--- src/rtl/rioencoder_poller.sv ---
// Half-duplex RS485 master sequencer: round-robin polls encoders with a one-byte 8N1 request,
// then waits for the receiver's result strobes and keeps per-node health and error counters.
module rioencoder_poller #(
  parameter int unsigned ClkFrequency  = 12000000,
  parameter int unsigned Baud          = 2000000,
  parameter int unsigned PollFrequency = 1000,
  parameter int unsigned NumNodes      = 1,
  parameter logic [7:0]  ReqCmd        = 8'h02,
  parameter int unsigned GuardBits     = 1,
  parameter int unsigned TimeoutBits   = 120,
  parameter int unsigned ErrLimit      = 3
) (
  input  logic       clk,
  input  logic       rst_n,
  input  logic       enable,
  input  logic       rx_valid,
  input  logic       rx_crc_err,
  output logic       tx,
  output logic       rw,
  output logic [1:0] node,
  output logic       sample,
  output logic [3:0] node_ok,
  output logic [7:0] timeout_cnt,
  output logic [7:0] crc_cnt,
  output logic       overrun
);

  localparam int unsigned BitCycles   = ClkFrequency / Baud;
  localparam int unsigned PollCycles  = ClkFrequency / PollFrequency;
  localparam int unsigned GuardCycles = (GuardBits * BitCycles > 0) ? GuardBits * BitCycles : 1;
  localparam int unsigned WaitCycles  = TimeoutBits * BitCycles;
  localparam int unsigned MaxA        = (GuardCycles > BitCycles) ? GuardCycles : BitCycles;
  localparam int unsigned TmrMax      = (MaxA > WaitCycles) ? MaxA : WaitCycles;
  localparam int unsigned TmrW        = $clog2(TmrMax + 1);
  localparam int unsigned PollW       = (PollCycles > 1) ? $clog2(PollCycles) : 1;

  typedef enum logic [2:0] {
    ST_IDLE       = 3'd0,
    ST_GUARD_PRE  = 3'd1,
    ST_TX         = 3'd2,
    ST_GUARD_POST = 3'd3,
    ST_WAIT       = 3'd4
  } state_t;

  state_t            state_r;
  logic [PollW-1:0]  poll_r;
  logic [TmrW-1:0]   tmr_r;
  logic [3:0]        bit_r;
  logic              tx_r;
  logic              rw_r;
  logic [1:0]        node_r;
  logic              sample_r;
  logic              adv_r;
  logic [3:0]        node_ok_r;
  logic [7:0]        tmo_cnt_r;
  logic [7:0]        crc_cnt_r;
  logic              overrun_r;
  logic [3:0]        fail_r [4];

  logic              tick_s;
  logic [9:0]        frame_s;
  logic [3:0]        next_bit_s;
  logic [3:0]        fail_cur_s;
  logic [3:0]        fail_inc_s;

  function automatic logic [7:0] sat_inc8(input logic [7:0] v);
    return (v == 8'hFF) ? v : v + 8'd1;
  endfunction

  function automatic logic [1:0] next_node(input logic [1:0] n);
    if (NumNodes <= 1) begin
      return 2'd0;
    end else if (n >= 2'(NumNodes - 1)) begin
      return 2'd0;
    end else begin
      return n + 2'd1;
    end
  endfunction

  assign tick_s     = enable && (poll_r == PollW'(PollCycles - 1));
  // Line order: start bit, request byte LSB first, stop bit.
  assign frame_s    = {1'b1, ReqCmd[7:2], node_r, 1'b0};
  assign next_bit_s = bit_r + 4'd1;

  // Failure count the current node would hold after one more failed poll.
  always_comb begin
    fail_cur_s = fail_r[node_r];
    if (fail_cur_s < 4'(ErrLimit)) begin
      fail_inc_s = fail_cur_s + 4'd1;
    end else begin
      fail_inc_s = fail_cur_s;
    end
  end

  // Poll tick generator: free-running while enabled, parked at zero otherwise.
  always_ff @(posedge clk or negedge rst_n) begin
    if (!rst_n) begin
      poll_r <= '0;
    end else if (!enable) begin
      poll_r <= '0;
    end else if (poll_r == PollW'(PollCycles - 1)) begin
      poll_r <= '0;
    end else begin
      poll_r <= poll_r + PollW'(1);
    end
  end

  // Transaction sequencer with registered line outputs, result attribution and counters.
  always_ff @(posedge clk or negedge rst_n) begin
    if (!rst_n) begin
      state_r   <= ST_IDLE;
      tmr_r     <= '0;
      bit_r     <= 4'd0;
      tx_r      <= 1'b1;
      rw_r      <= 1'b0;
      node_r    <= 2'd0;
      sample_r  <= 1'b0;
      adv_r     <= 1'b0;
      node_ok_r <= 4'd0;
      tmo_cnt_r <= 8'd0;
      crc_cnt_r <= 8'd0;
      overrun_r <= 1'b0;
      fail_r    <= '{default: 4'd0};
    end else begin
      sample_r <= 1'b0;
      if (tick_s && (state_r != ST_IDLE)) begin
        overrun_r <= 1'b1;
      end
      // Node moves on only after the sample cycle so results stay attributed.
      if (adv_r) begin
        node_r <= next_node(node_r);
        adv_r  <= 1'b0;
      end
      case (state_r)
        ST_IDLE: begin
          if (tick_s) begin
            state_r <= ST_GUARD_PRE;
            rw_r    <= 1'b1;
            tmr_r   <= '0;
          end
        end
        ST_GUARD_PRE: begin
          if (tmr_r == TmrW'(GuardCycles - 1)) begin
            state_r <= ST_TX;
            tmr_r   <= '0;
            bit_r   <= 4'd0;
            tx_r    <= frame_s[0];
          end else begin
            tmr_r <= tmr_r + TmrW'(1);
          end
        end
        ST_TX: begin
          if (tmr_r == TmrW'(BitCycles - 1)) begin
            tmr_r <= '0;
            if (bit_r == 4'd9) begin
              state_r <= ST_GUARD_POST;
              tx_r    <= 1'b1;
            end else begin
              bit_r <= next_bit_s;
              tx_r  <= frame_s[next_bit_s];
            end
          end else begin
            tmr_r <= tmr_r + TmrW'(1);
          end
        end
        ST_GUARD_POST: begin
          if (tmr_r == TmrW'(GuardCycles - 1)) begin
            state_r <= ST_WAIT;
            rw_r    <= 1'b0;
            tmr_r   <= '0;
          end else begin
            tmr_r <= tmr_r + TmrW'(1);
          end
        end
        ST_WAIT: begin
          if (rx_valid) begin
            state_r           <= ST_IDLE;
            adv_r             <= 1'b1;
            sample_r          <= 1'b1;
            node_ok_r[node_r] <= 1'b1;
            fail_r[node_r]    <= 4'd0;
          end else if (rx_crc_err || (tmr_r == TmrW'(WaitCycles - 1))) begin
            state_r        <= ST_IDLE;
            adv_r          <= 1'b1;
            fail_r[node_r] <= fail_inc_s;
            if (fail_inc_s == 4'(ErrLimit)) begin
              node_ok_r[node_r] <= 1'b0;
            end
            if (rx_crc_err) begin
              crc_cnt_r <= sat_inc8(crc_cnt_r);
            end else begin
              tmo_cnt_r <= sat_inc8(tmo_cnt_r);
            end
          end else begin
            tmr_r <= tmr_r + TmrW'(1);
          end
        end
        default: begin
          state_r <= ST_IDLE;
          tx_r    <= 1'b1;
          rw_r    <= 1'b0;
        end
      endcase
    end
  end

  assign tx          = tx_r;
  assign rw          = rw_r;
  assign node        = node_r;
  assign sample      = sample_r;
  assign node_ok     = node_ok_r;
  assign timeout_cnt = tmo_cnt_r;
  assign crc_cnt     = crc_cnt_r;
  assign overrun     = overrun_r;

endmodule

--- config.mk ---
export PLATFORM = ihp-sg13g2
export DESIGN_NAME = rioencoder_poller
export DESIGN_NICKNAME = d
export VERILOG_FILES = /design/src/rtl/rioencoder_poller.sv
export SDC_FILE = /design/constraint.sdc
export NUM_CORES = 1
export LEC_CHECK = 0
export ABC_AREA = 1
export BUFFER_PORTS_ARGS = -buffer_cell sg13g2_buf_2
export CAP_MARGIN = 40
export CELL_PAD_IN_SITES_DETAIL_PLACEMENT = 0
export CELL_PAD_IN_SITES_GLOBAL_PLACEMENT = 1
export CORE_MARGIN = 20
export CORE_UTILIZATION = 50
export CTS_CLUSTER_DIAMETER = 80
export DETAILED_ROUTE_END_ITERATION = 12
export MAX_ROUTING_LAYER = Metal4
export PLACE_DENSITY_LB_ADDON = 0.1
export REMOVE_ABC_BUFFERS = 1
export SYNTH_ARGS = -nofsm -noshare
export SYNTH_HDL_FRONTEND = slang
export SYNTH_SLANG_ARGS = --single-unit
--- constraint.sdc ---
create_clock -name clk -period 2.1 [get_ports clk]
set_input_delay 0 -clock clk [delete_from_list [all_inputs] [get_ports clk]]
set_output_delay 0 -clock clk [all_outputs]
set_load 0.1 [all_outputs]
==> impl_metrics.yaml, run 1 <==
timing:
  unrepaired_setup_endpoints_after_global_routing: "false"
  fin_skew_ns: 0.008282
  finalSetupViolations: 0
  clock.fmax_ghz: 0.6634
  drv_fanout: 0
  timing.slew.headroom_pct: 90.56
  period_needed_ns: 1.507
  final-max-slew-violation-count: 0
  final.setup.tns_ns: 0
  number_of_hold_violations_in_the_final_report: 0
  finalCritPeriodShare_pct: 71.78
  timing_worst_slew_pin_value_ns: 0.2366
floorplanning:
  die_height_um: 140.7
  tapCellCount: 0
  starting_utilization_of_the_core_area_pct: 53.44
  io_pins: 31
  placement_rows: 25
  die_w_um: 140.7
  floorplan.die_area_um2: 19780
  floorplan.core_area_um2: 9480
cts:
  tritoncts_clock_tree: "done"
  cts_htree_levels: 3
  clk-insertion-delay-late_ns: 0.23
  buffer_count_from_post_cts_setup_fixing: 0
  clock_path_buffers: 2
  clock_tree.root_cell: "sg13g2_buf_4"
  clkSlewWorstSetupHoldPaths_ns: 0.06
  clock_sink_count: 56
  tritoncts.num_buffers: 9
global_route:
  grt_pass1_wl_um: 12590
  grt_overflow_total: 0
  first_global_vias: 2282
  antenna_found_initial: 0
  global_route.usage.total_pct: 7.649
  grt_max_degree: 9
yosys:
  synth_seq_cells: 56
  yosys_most_used_dff: "sg13g2_dfrbpq_1"
  sequential_to_total_area_share_from_yosys_stat_pct: 54.15
  postSynthCellCount: 332
  synth.cell_area_um2: 5066
  yosys_warnings: 1
  ys_types: 28
  postSynthAreaPerCell_um2: 15.26
layout:
  num-nets-final: 386
  multi_input_comb_area_um2: 2005
  layout.cells.non_filler: 379
  mostFrequentLayoutCell: "sg13g2_dfrbpq_1"
  final_cell_mix: "sg13g2_dfrbpq_1 (56), sg13g2_nand2_1 (54), sg13g2_nor2_1 (47)"
  final_layout_size_suffix_gt1_share_pct: 12.93
  num_antenna_cells: 0
  area_delta_synth_final_pct: 9.133
  area.sequential_um2: 2743
  fillCellCount: 539
  finish.utilization_pct: 58.32
hold_path:
  holdCritPathClass: "in -> async"
worst_setup_path:
  worst_path_largest_cell_delay_ns: 0.23
  crit_type: "reg -> reg"
  timing.reg2reg.setup_slack_ns: 0.59
  path_cells: "nand2_2, nor3_2, nand3_1, nand2_1, o21ai_1, nand2_2, buf_1, buf_1, inv_2, o21ai_1"
  r2r_cells: 10
  critical_path.startpoint_type: "flip-flop"
  regToRegStartpoint: "tmr_r[1]"
  timing.critical_path.fanout_max: 6
  worst-endpoint-required_ns: 2.21
  crit-reg2reg-capture: "tmr_r[0]"
  worst_path_max_delay_cell: "sg13g2_dfrbpq_1"
  worstPathArrival_ns: 1.61
  timing.critical_path.to_type: "flip-flop"
placed_design:
  buffer_ports.inserted: 25
  gp_congestion: 0.6111
  dpl.hpwl_um: 5956
  dp.cells: 367
power_and_ir_drop:
  power.density_nw_per_um2: 338.2
  ir_drop_uv: 3052
  power.static_leakage_nw: 265.9
detailed_routing:
  drt-pass1-iter-count: 4
  remaining_design_rule_violation_count: 0
  routed-via-count: 2155
  detail-route-antenna-nets: 0
  wire_per_inst_um: 20.07
  drt-vias-per-instance: 5.686
  initialDrtViolationCount: 96
  drt_wl_total_um: 7607
job:
  maxCapViolCount: 0
status:
  outcome: "completed"
final cells by class:
cell class,instances,share of cell area [%]
clock buffers,9,2.363
inverters,45,4.529
multi-input cells,224,36.27
flip-flops and latches,56,49.62
tie cells,5,0.6564
repair buffers,40,6.564
cell families (layout without fill, tap and decap cells):
| family | count (synthesis) | after routing | synth area share (%) |
|---|---|---|---|
| xor gates and xnor gates | 13 | 13 | 3.725 |
| DFF | 56 | 56 | 54.15 |
| and+or+nand+nor | 175 | 175 | 29.08 |
| buffers and inverters | 51 | 94 | 6.125 |
| AOI/OAI and AO/OA | 36 | 36 | 6.769 |
| other | 1 | 5 | 0.1433 |
worst max-delay path, delay by kind of cell (launching register included):
kind / cells / cell delay (ns)
simple gates: 5 / 0.62
buf+inv: 3 / 0.35
flops: 1 / 0.23
compound gates: 2 / 0.18
state kept, by name, indices dropped and copies added, names as in the netlist, 3 cells and up:
signal / cells
poll_r: 14
timeout_cnt: 8
state_r: 3
crc_cnt: 8
fail_r: 4
bit_r: 4
tmr_r: 10
routing by layer:
layer	global-route usage [%]	vias to the layer above	wire length, um
Metal1	-	1194	-
Metal2	13.57	955	4112
Metal3	8.952	6	3427
Metal4	0	0	67
Metal5	-	-	0
power by group:
part | switching (W) | internal [W] | total (W)
Sequential | 0.00000367 | 0.00142 | 0.00142
Combinational | 0.0000587 | 0.0000138 | 0.0000726
Clock | 0.000219 | 0.000158 | 0.000378
synthesized netlist by cell type, types with 3 or more instances:
cell type,number,area [um2]
sg13g2_inv_1,42,228.6
sg13g2_xnor2_1,10,145.2
sg13g2_nand4_1,3,32.66
sg13g2_xor2_1,3,43.55
sg13g2_dfrbpq_1,56,2743
sg13g2_a21o_1,3,38.10
sg13g2_inv_2,3,21.77
sg13g2_nand3b_1,4,50.80
sg13g2_nand2_2,4,43.55
sg13g2_nand3_1,16,145.2
sg13g2_nor2_1,47,341.1
sg13g2_buf_1,5,36.29
sg13g2_nor3_1,20,181.4
sg13g2_o21ai_1,22,199.6
sg13g2_nor2b_1,11,99.79
sg13g2_a21oi_1,10,90.72
sg13g2_nand2b_1,6,54.43
sg13g2_nor3_2,4,65.32
sg13g2_nand2_1,54,391.9
worst max-delay path by stage:
stage / slack (ns) / startpoint / to
6_report: 0.59 / tmr_r[1] / tmr_r[0]
3_5_place_dp: 0.65 / tmr_r[1] / tmr_r[0]
5_1_grt: 0.42 / tmr_r[1] / tmr_r[0]
3_3_place_gp: 0.72 / poll_r[0] / tmr_r[9]
4_1_cts: 0.62 / tmr_r[1] / tmr_r[0]
2_1_floorplan: 0.60 / timeout_cnt[0] / timeout_cnt[1]
what timing repair did:
| action | CTS | global route |
|---|---|---|
| hold endpoints to repair | 4 | 0 |
| gates resized for setup | 0 | 0 |
| hold buffers | 3 | 0 |
metrics by stage:
step | setup slack, ns | total power, W | area, um2 | hold WS, ns
after floorplan | 0.5968 | 0.001483 | 5035 | 0.08736
after detailed placement | 0.6512 | 0.001509 | 5349 | 0.2071
after CTS | 0.6213 | 0.001884 | 5528 | 0.02468
after global routing | 0.4181 | 0.001917 | 5528 | 0.02082
after global placement | 0.7198 | 0.001509 | 5349 | 0.2074
final | 0.5926 | 0.001870 | 5528 | 0.02188
Power figures use the tool's default switching activity.
==> run 2: changes to the inputs <==
Settings changed: CORE_UTILIZATION 50 to 46.
Clock period 2.1 ns to 1.5 ns, I/O delays scaled along.
==> impl_metrics.yaml, run 2 (synthesis results as in run 1) <==
status:
  outcome: "completed"
layout:
  largest_register_ff_count: 14
  final_cell_mix: "sg13g2_dfrbpq_1 (56), sg13g2_nand2_1 (54), sg13g2_nor2_1 (47)"
  num-nets-final: 388
  area_delta_synth_final_pct: 9.456
  top_register_by_number_of_flip_flops: "poll_r"
  biggestRegsByFlops: "poll_r: 14 flops, tmr_r: 10 flops"
  mostFrequentLayoutCell: "sg13g2_dfrbpq_1"
  final_layout_size_suffix_gt1_share_pct: 13.12
  num_antenna_cells: 0
global_route:
  global_route.usage.total_pct: 7.437
  grt_pass1_wl_um: 12950
  grt_max_degree: 9
  first_global_vias: 2251
  antenna_found_initial: 0
  grt_overflow_total: 0
detailed_routing:
  drt-pass1-iter-count: 4
  remaining_design_rule_violation_count: 0
  routed-via-count: 2150
  drt_wl_total_um: 7775
  initialDrtViolationCount: 68
  drt-vias-per-instance: 5.643
  wire_per_inst_um: 20.41
  detail-route-antenna-nets: 0
timing:
  final_critical_path_setup_slack_ns: 0.1513
  period_needed_ns: 1.349
  fin_skew_ns: 0.005458
  number_of_hold_violations_in_the_final_report: 0
  finalCritPeriodShare_pct: 89.91
  timing.slew.headroom_pct: 91.14
  timing_worst_slew_pin_value_ns: 0.2221
  finalSetupViolations: 0
  drv_fanout: 0
  unrepaired_setup_endpoints_after_global_routing: "false"
  final-max-slew-violation-count: 0
  clock.fmax_ghz: 0.7414
cts:
  tritoncts.num_buffers: 9
  tritoncts_clock_tree: "done"
  clock_path_buffers: 2
  clock_tree.root_cell: "sg13g2_buf_4"
  clk-insertion-delay-late_ns: 0.24
  clock_sink_count: 56
  clkSlewWorstSetupHoldPaths_ns: 0.05
  cts_htree_levels: 3
floorplanning:
  die_height_um: 144.9
  die_w_um: 144.9
  floorplan.die_area_um2: 21010
  io_pins: 31
  floorplan.core_area_um2: 10680
  placement_rows: 27
  tapCellCount: 0
  starting_utilization_of_the_core_area_pct: 47.43
worst_setup_path:
  worstPathArrival_ns: 1.46
  timing.critical_path.to_type: "flip-flop"
  timing.reg2reg.setup_slack_ns: 0.15
  crit-reg2reg-capture: "tmr_r[3]"
  timing.critical_path.fanout_max: 8
  critical_path.startpoint_type: "flip-flop"
  regToRegStartpoint: "tmr_r[1]"
  worst-endpoint-required_ns: 1.61
  r2r_cells: 9
  crit_type: "reg -> reg"
placed_design:
  place_ws_ns: 0.1152
  buffer_ports.inserted: 25
  dpl.hpwl_um: 5980
  gp_congestion: 0.6070
power_and_ir_drop:
  power.static_leakage_nw: 339.4
  power.density_nw_per_um2: 472.0
  post-layout-total-power_w: 0.002617
  ir_drop_uv: 3060
hold_path:
  holdCritPathClass: "in -> async"
job:
  maxCapViolCount: 0
run 2: cell types whose count changed in the layout (fill, tap and decap cells not counted):
cell          delta
sg13g2_buf_1     +1
sg13g2_buf_2     +1
run 2: how the worst max path moves through the flow:
stage | startpoint | to | slack, ns | cells after the start
after floorplan | timeout_cnt[0] | timeout_cnt[1] | -0.003 | 11
after global placement | tmr_r[1] | tmr_r[1] | 0.12 | 9
after detailed placement | tmr_r[1] | tmr_r[2] | 0.12 | 9
after CTS | tmr_r[1] | tmr_r[2] | 0.09 | 9
after global routing | tmr_r[1] | tmr_r[3] | 0.003 | 9
final | tmr_r[1] | tmr_r[3] | 0.15 | 9
run 2: what timing repair did:
item                                   CTS  global route
resized for setup                        0             0
setup endpoints to repair                0             5
hold buffers                             3             0
setup buffers                            0             1
endpoints found under the hold margin    4             0
run 2: worst max-delay path, cell delays in order (launching register included):
cell,delay (ns)
sg13g2_dfrbpq_1,0.23
sg13g2_nand2_2,0.11
sg13g2_nor3_2,0.15
sg13g2_nand3_1,0.17
sg13g2_nand2_1,0.08
sg13g2_o21ai_1,0.10
sg13g2_nand2_2,0.11
sg13g2_buf_1,0.16
sg13g2_nand2_1,0.07
sg13g2_o21ai_1,0.04
run 2: where the power goes:
part / switching [W] / internal (W)
Sequential: 0.00000511 / 0.00198
Combinational: 0.0000825 / 0.0000196
Clock: 0.000306 / 0.000222
run 2: per-layer routing:
| layer | vias to the layer above | global-route usage [%] | wire length, um |
|---|---|---|---|
| Metal1 | 1189 | - | - |
| Metal2 | 951 | 13.41 | 4132 |
| Metal3 | 10 | 8.534 | 3573 |
| Metal4 | 0 | 0 | 69 |
| Metal5 | - | - | 0 |
run 2: layout make-up:
type                            count  area (um2)
Fill cell                         626        5135
Sequential cell                    56        2743
Multi-Input combinational cell    224        2005
Timing Repair Buffer               42       379.2
Inverter                           45       250.4
Clock buffer                        9       130.6
Tie cell                            5       36.29
run 2: per-stage QoR:
step / TNS [ns] / cells / hold slack [ns] / util [%] / instance area [um2]
2_1_floorplan: -0.003232 / 330 / 0.08736 / - / 5035
3_3_place_gp: 0 / 368 / 0.2017 / 50.17 / 5358
3_5_place_dp: 0 / 368 / 0.2002 / 50.17 / 5358
4_1_cts: 0 / 380 / 0.009695 / 51.85 / 5538
5_1_grt: 0 / 381 / 0.01110 / 51.92 / 5545
6_report: 0 / 381 / 0.02086 / 51.92 / 5545
==> run 3: changes to the inputs <==
Settings changed: ABC_AREA 1 to 0, CELL_PAD_IN_SITES_DETAIL_PLACEMENT 0 to 1, CORE_UTILIZATION 46 to 47.
==> impl_metrics.yaml, run 3 <==
cts:
  clock_path_buffers: 2
  cts_hold_buffers: 0
  clkSlewWorstSetupHoldPaths_ns: 0.06
  cts_htree_levels: 3
  buffer_count_from_post_cts_setup_fixing: 0
  clock_sink_count: 56
  clk-insertion-delay-late_ns: 0.24
  tritoncts.num_buffers: 9
  post_cts_resized: 0
  tritoncts_clock_tree: "done"
  clock_tree.root_cell: "sg13g2_buf_4"
timing:
  clock.fmax_ghz: 0.7205
  timing.slew.headroom_pct: 85.52
  period_needed_ns: 1.388
  fin_skew_ns: 0.007950
  unrepaired_setup_endpoints_after_global_routing: "false"
  final-max-slew-violation-count: 0
  drv_fanout: 0
  number_of_hold_violations_in_the_final_report: 0
  finalCritPeriodShare_pct: 92.53
  finalSetupViolations: 0
  final.setup.tns_ns: 0
  timing_worst_slew_pin_value_ns: 0.3631
global_route:
  first_global_vias: 2271
  grt_pass1_wl_um: 13770
  grt.metal3_usage_pct: 9.193
  grt_overflow_total: 0
  grt_max_degree: 9
  global_route.usage.total_pct: 8.166
  global_route.usage.metal4_pct: 0
  busiest_layer: "Metal2"
  global_route.usage.metal2_pct: 14.99
  antenna_found_initial: 0
yosys:
  synth_most_common_cell: "sg13g2_dfrbpq_1"
  yosys-mux-area-fraction_pct: 1.085
  synth_common_cells: "sg13g2_dfrbpq_1 (56), sg13g2_nor2_1 (27), sg13g2_nand3_1 (23), sg13g2_o21ai_1 (22)"
  post_synth_and_or_nand_nor_area_fraction_pct: 25.00
  synth-xor-area-share_pct: 8.973
  synth_top_cells_by_area: "sg13g2_dfrbpq_1 (55%), sg13g2_xor2_1 (5.8%), sg13g2_nand3_1 (4.2%)"
  yosys_warnings: 1
  ys_types: 30
  postSynthAreaPerCell_um2: 17.66
  synth_seq_cells: 56
  synth.cell_area_um2: 5015
  synthDominantCellAreaShare_pct: 54.70
  synth_comb_area_leader: "simple AND/OR/NAND/NOR gates"
  postSynthCellCount: 284
  sequential_to_total_area_share_from_yosys_stat_pct: 54.70
  synth_compound_gate_area_share_pct: 7.198
  cell_taking_the_most_area_after_synthesis: "sg13g2_dfrbpq_1"
  yosys_most_used_dff: "sg13g2_dfrbpq_1"
floorplanning:
  starting_utilization_of_the_core_area_pct: 49.68
  placement_rows: 26
  io_pins: 31
  die_height_um: 143.3
  floorplan.core_area_um2: 10100
  floorplan.die_area_um2: 20530
  tapCellCount: 0
  die_w_um: 143.3
power_and_ir_drop:
  logic_gate_share_of_total_power_pct: 4.1
  seq_power_share_pct: 76.1
  power_switching_share_pct: 15.11
  net-switching-power_w: 0.0004037
  power.static_leakage_nw: 286.7
  internal_power_w: 0.002268
  pwr-share-clk_pct: 19.8
  ir_drop_uv: 4908
  power.density_nw_per_um2: 491.3
detailed_routing:
  drt-pass1-iter-count: 4
  detail-route-antenna-nets: 0
  drt_wl_total_um: 8291
  drt-vias-per-instance: 6.216
  remaining_design_rule_violation_count: 0
  initialDrtViolationCount: 95
  wire_per_inst_um: 25.20
  routed-via-count: 2045
hold_path:
  holdCritPathClass: "in -> async"
layout:
  biggestRegsByFlops: "poll_r: 14 flops, tmr_r: 10 flops"
  stdcell_area_um2: 5440
  mostFrequentLayoutCell: "sg13g2_dfrbpq_1"
  largest_register_ff_count: 14
  num_antenna_cells: 0
  num-nets-final: 336
  multi_input_comb_area_um2: 2130
  top_register_by_number_of_flip_flops: "poll_r"
  area_delta_synth_final_pct: 8.466
  final_cell_mix: "sg13g2_dfrbpq_1 (55), sg13g2_nor2_1 (26), sg13g2_buf_2 (25)"
  final_layout_size_suffix_gt1_share_pct: 11.55
  area.sequential_um2: 2745
  fillCellCount: 659
placed_design:
  gp_congestion: 0.5869
  dpl.hpwl_um: 6387
  buffer_ports.inserted: 25
  placed_cell_areas_um2: 5296
worst_setup_path:
  regToRegStartpoint: "poll_r[0]"
  timing.critical_path.to_type: "flip-flop"
  cp_num_buf_inv: 1
  path_cells: "and4_1, nand3_1, o21ai_1, buf_1, nand4_1, xor2_1, nor2_1"
  worst_path_largest_cell_delay_ns: 0.24
  timing.critical_path.max_delay_family: "simple AND/OR/NAND/NOR gates"
  crit-reg2reg-capture: "tmr_r[3]"
  timing.critical_path.fanout_max: 5
  r2r_cells: 7
  crit_type: "reg -> reg"
  critical_path.startpoint_type: "flip-flop"
  worst_path_max_delay_cell: "sg13g2_dfrbpq_1"
  worstPathArrival_ns: 1.51
  worst-endpoint-required_ns: 1.62
  timing.reg2reg.setup_slack_ns: 0.11
job:
  maxCapViolCount: 0
status:
  outcome: "completed"
-- run 3: kinds of logic (layout without fill, tap and decap cells) --
logic type / after synthesis / after routing
other cells: 1 / 5
xor+xnor: 31 / 31
buf+inv: 19 / 60
mux: 3 / 3
compound gates: 37 / 37
flops: 56 / 56
simple gates: 137 / 137
-- run 3: per-layer routing --
metal,vias to the layer above,wire length [um]
Metal4,0,63
Metal2,925,4502
Metal1,1104,-
Metal3,16,3725
Metal5,-,0
-- run 3: layout make-up --
cell class / count / share of cell area, %
timing repair buffer: 41 / 6.304
inverter: 10 / 1.001
multi-input combinational: 208 / 39.16
sequential: 56 / 50.47
tie: 5 / 0.6671
clock buffer: 9 / 2.402
-- run 3: how the worst max path moves through the flow --
| stage | start | endpoint | slack [ns] | cells after the start |
|---|---|---|---|---|
| after floorplan | timeout_cnt[0] | timeout_cnt[5] | 0.08 | 5 |
| after global placement | tmr_r[0] | state_r[0] | 0.14 | 6 |
| after detailed placement | tmr_r[0] | state_r[0] | 0.11 | 6 |
| after CTS | tmr_r[0] | state_r[0] | 0.07 | 6 |
| after global routing | tmr_r[2] | state_r[0] | 0.005 | 6 |
| final | poll_r[0] | tmr_r[3] | 0.11 | 7 |
-- run 3: power groups by stage --
| stage | logic, W | clock network, W | registers, W |
|---|---|---|---|
| 2_1_floorplan | 0.0000536 | 0 | 0.00207 |
| 3_3_place_gp | 0.000108 | 0 | 0.00206 |
| 3_5_place_dp | 0.000111 | 0 | 0.00206 |
| 4_1_cts | 0.000111 | 0.000550 | 0.00203 |
| 5_1_grt | 0.000119 | 0.000594 | 0.00203 |
| 6_report | 0.000111 | 0.000528 | 0.00203 |
-- run 3: worst register-to-register path, stage by stage, from the launching register on --
cell,delay [ns]
sg13g2_dfrbpq_1,0.24
sg13g2_and4_1,0.23
sg13g2_nand3_1,0.16
sg13g2_o21ai_1,0.17
sg13g2_buf_1,0.15
sg13g2_nand4_1,0.15
sg13g2_xor2_1,0.13
sg13g2_nor2_1,0.06
-- run 3: through the flow --
step | total power, W | instances | hold WS, ns | setup slack [ns] | util, %
after floorplan | 0.002128 | 279 | 0.08654 | 0.07640 | -
after global placement | 0.002169 | 320 | 0.2552 | 0.1372 | 52.46
after detailed placement | 0.002172 | 320 | 0.2517 | 0.1125 | 52.46
after CTS | 0.002693 | 329 | 0.003755 | 0.06768 | 53.76
after global routing | 0.002745 | 329 | 0.0005394 | 0.005055 | 53.88
final | 0.002672 | 329 | 0.005619 | 0.1120 | 53.88
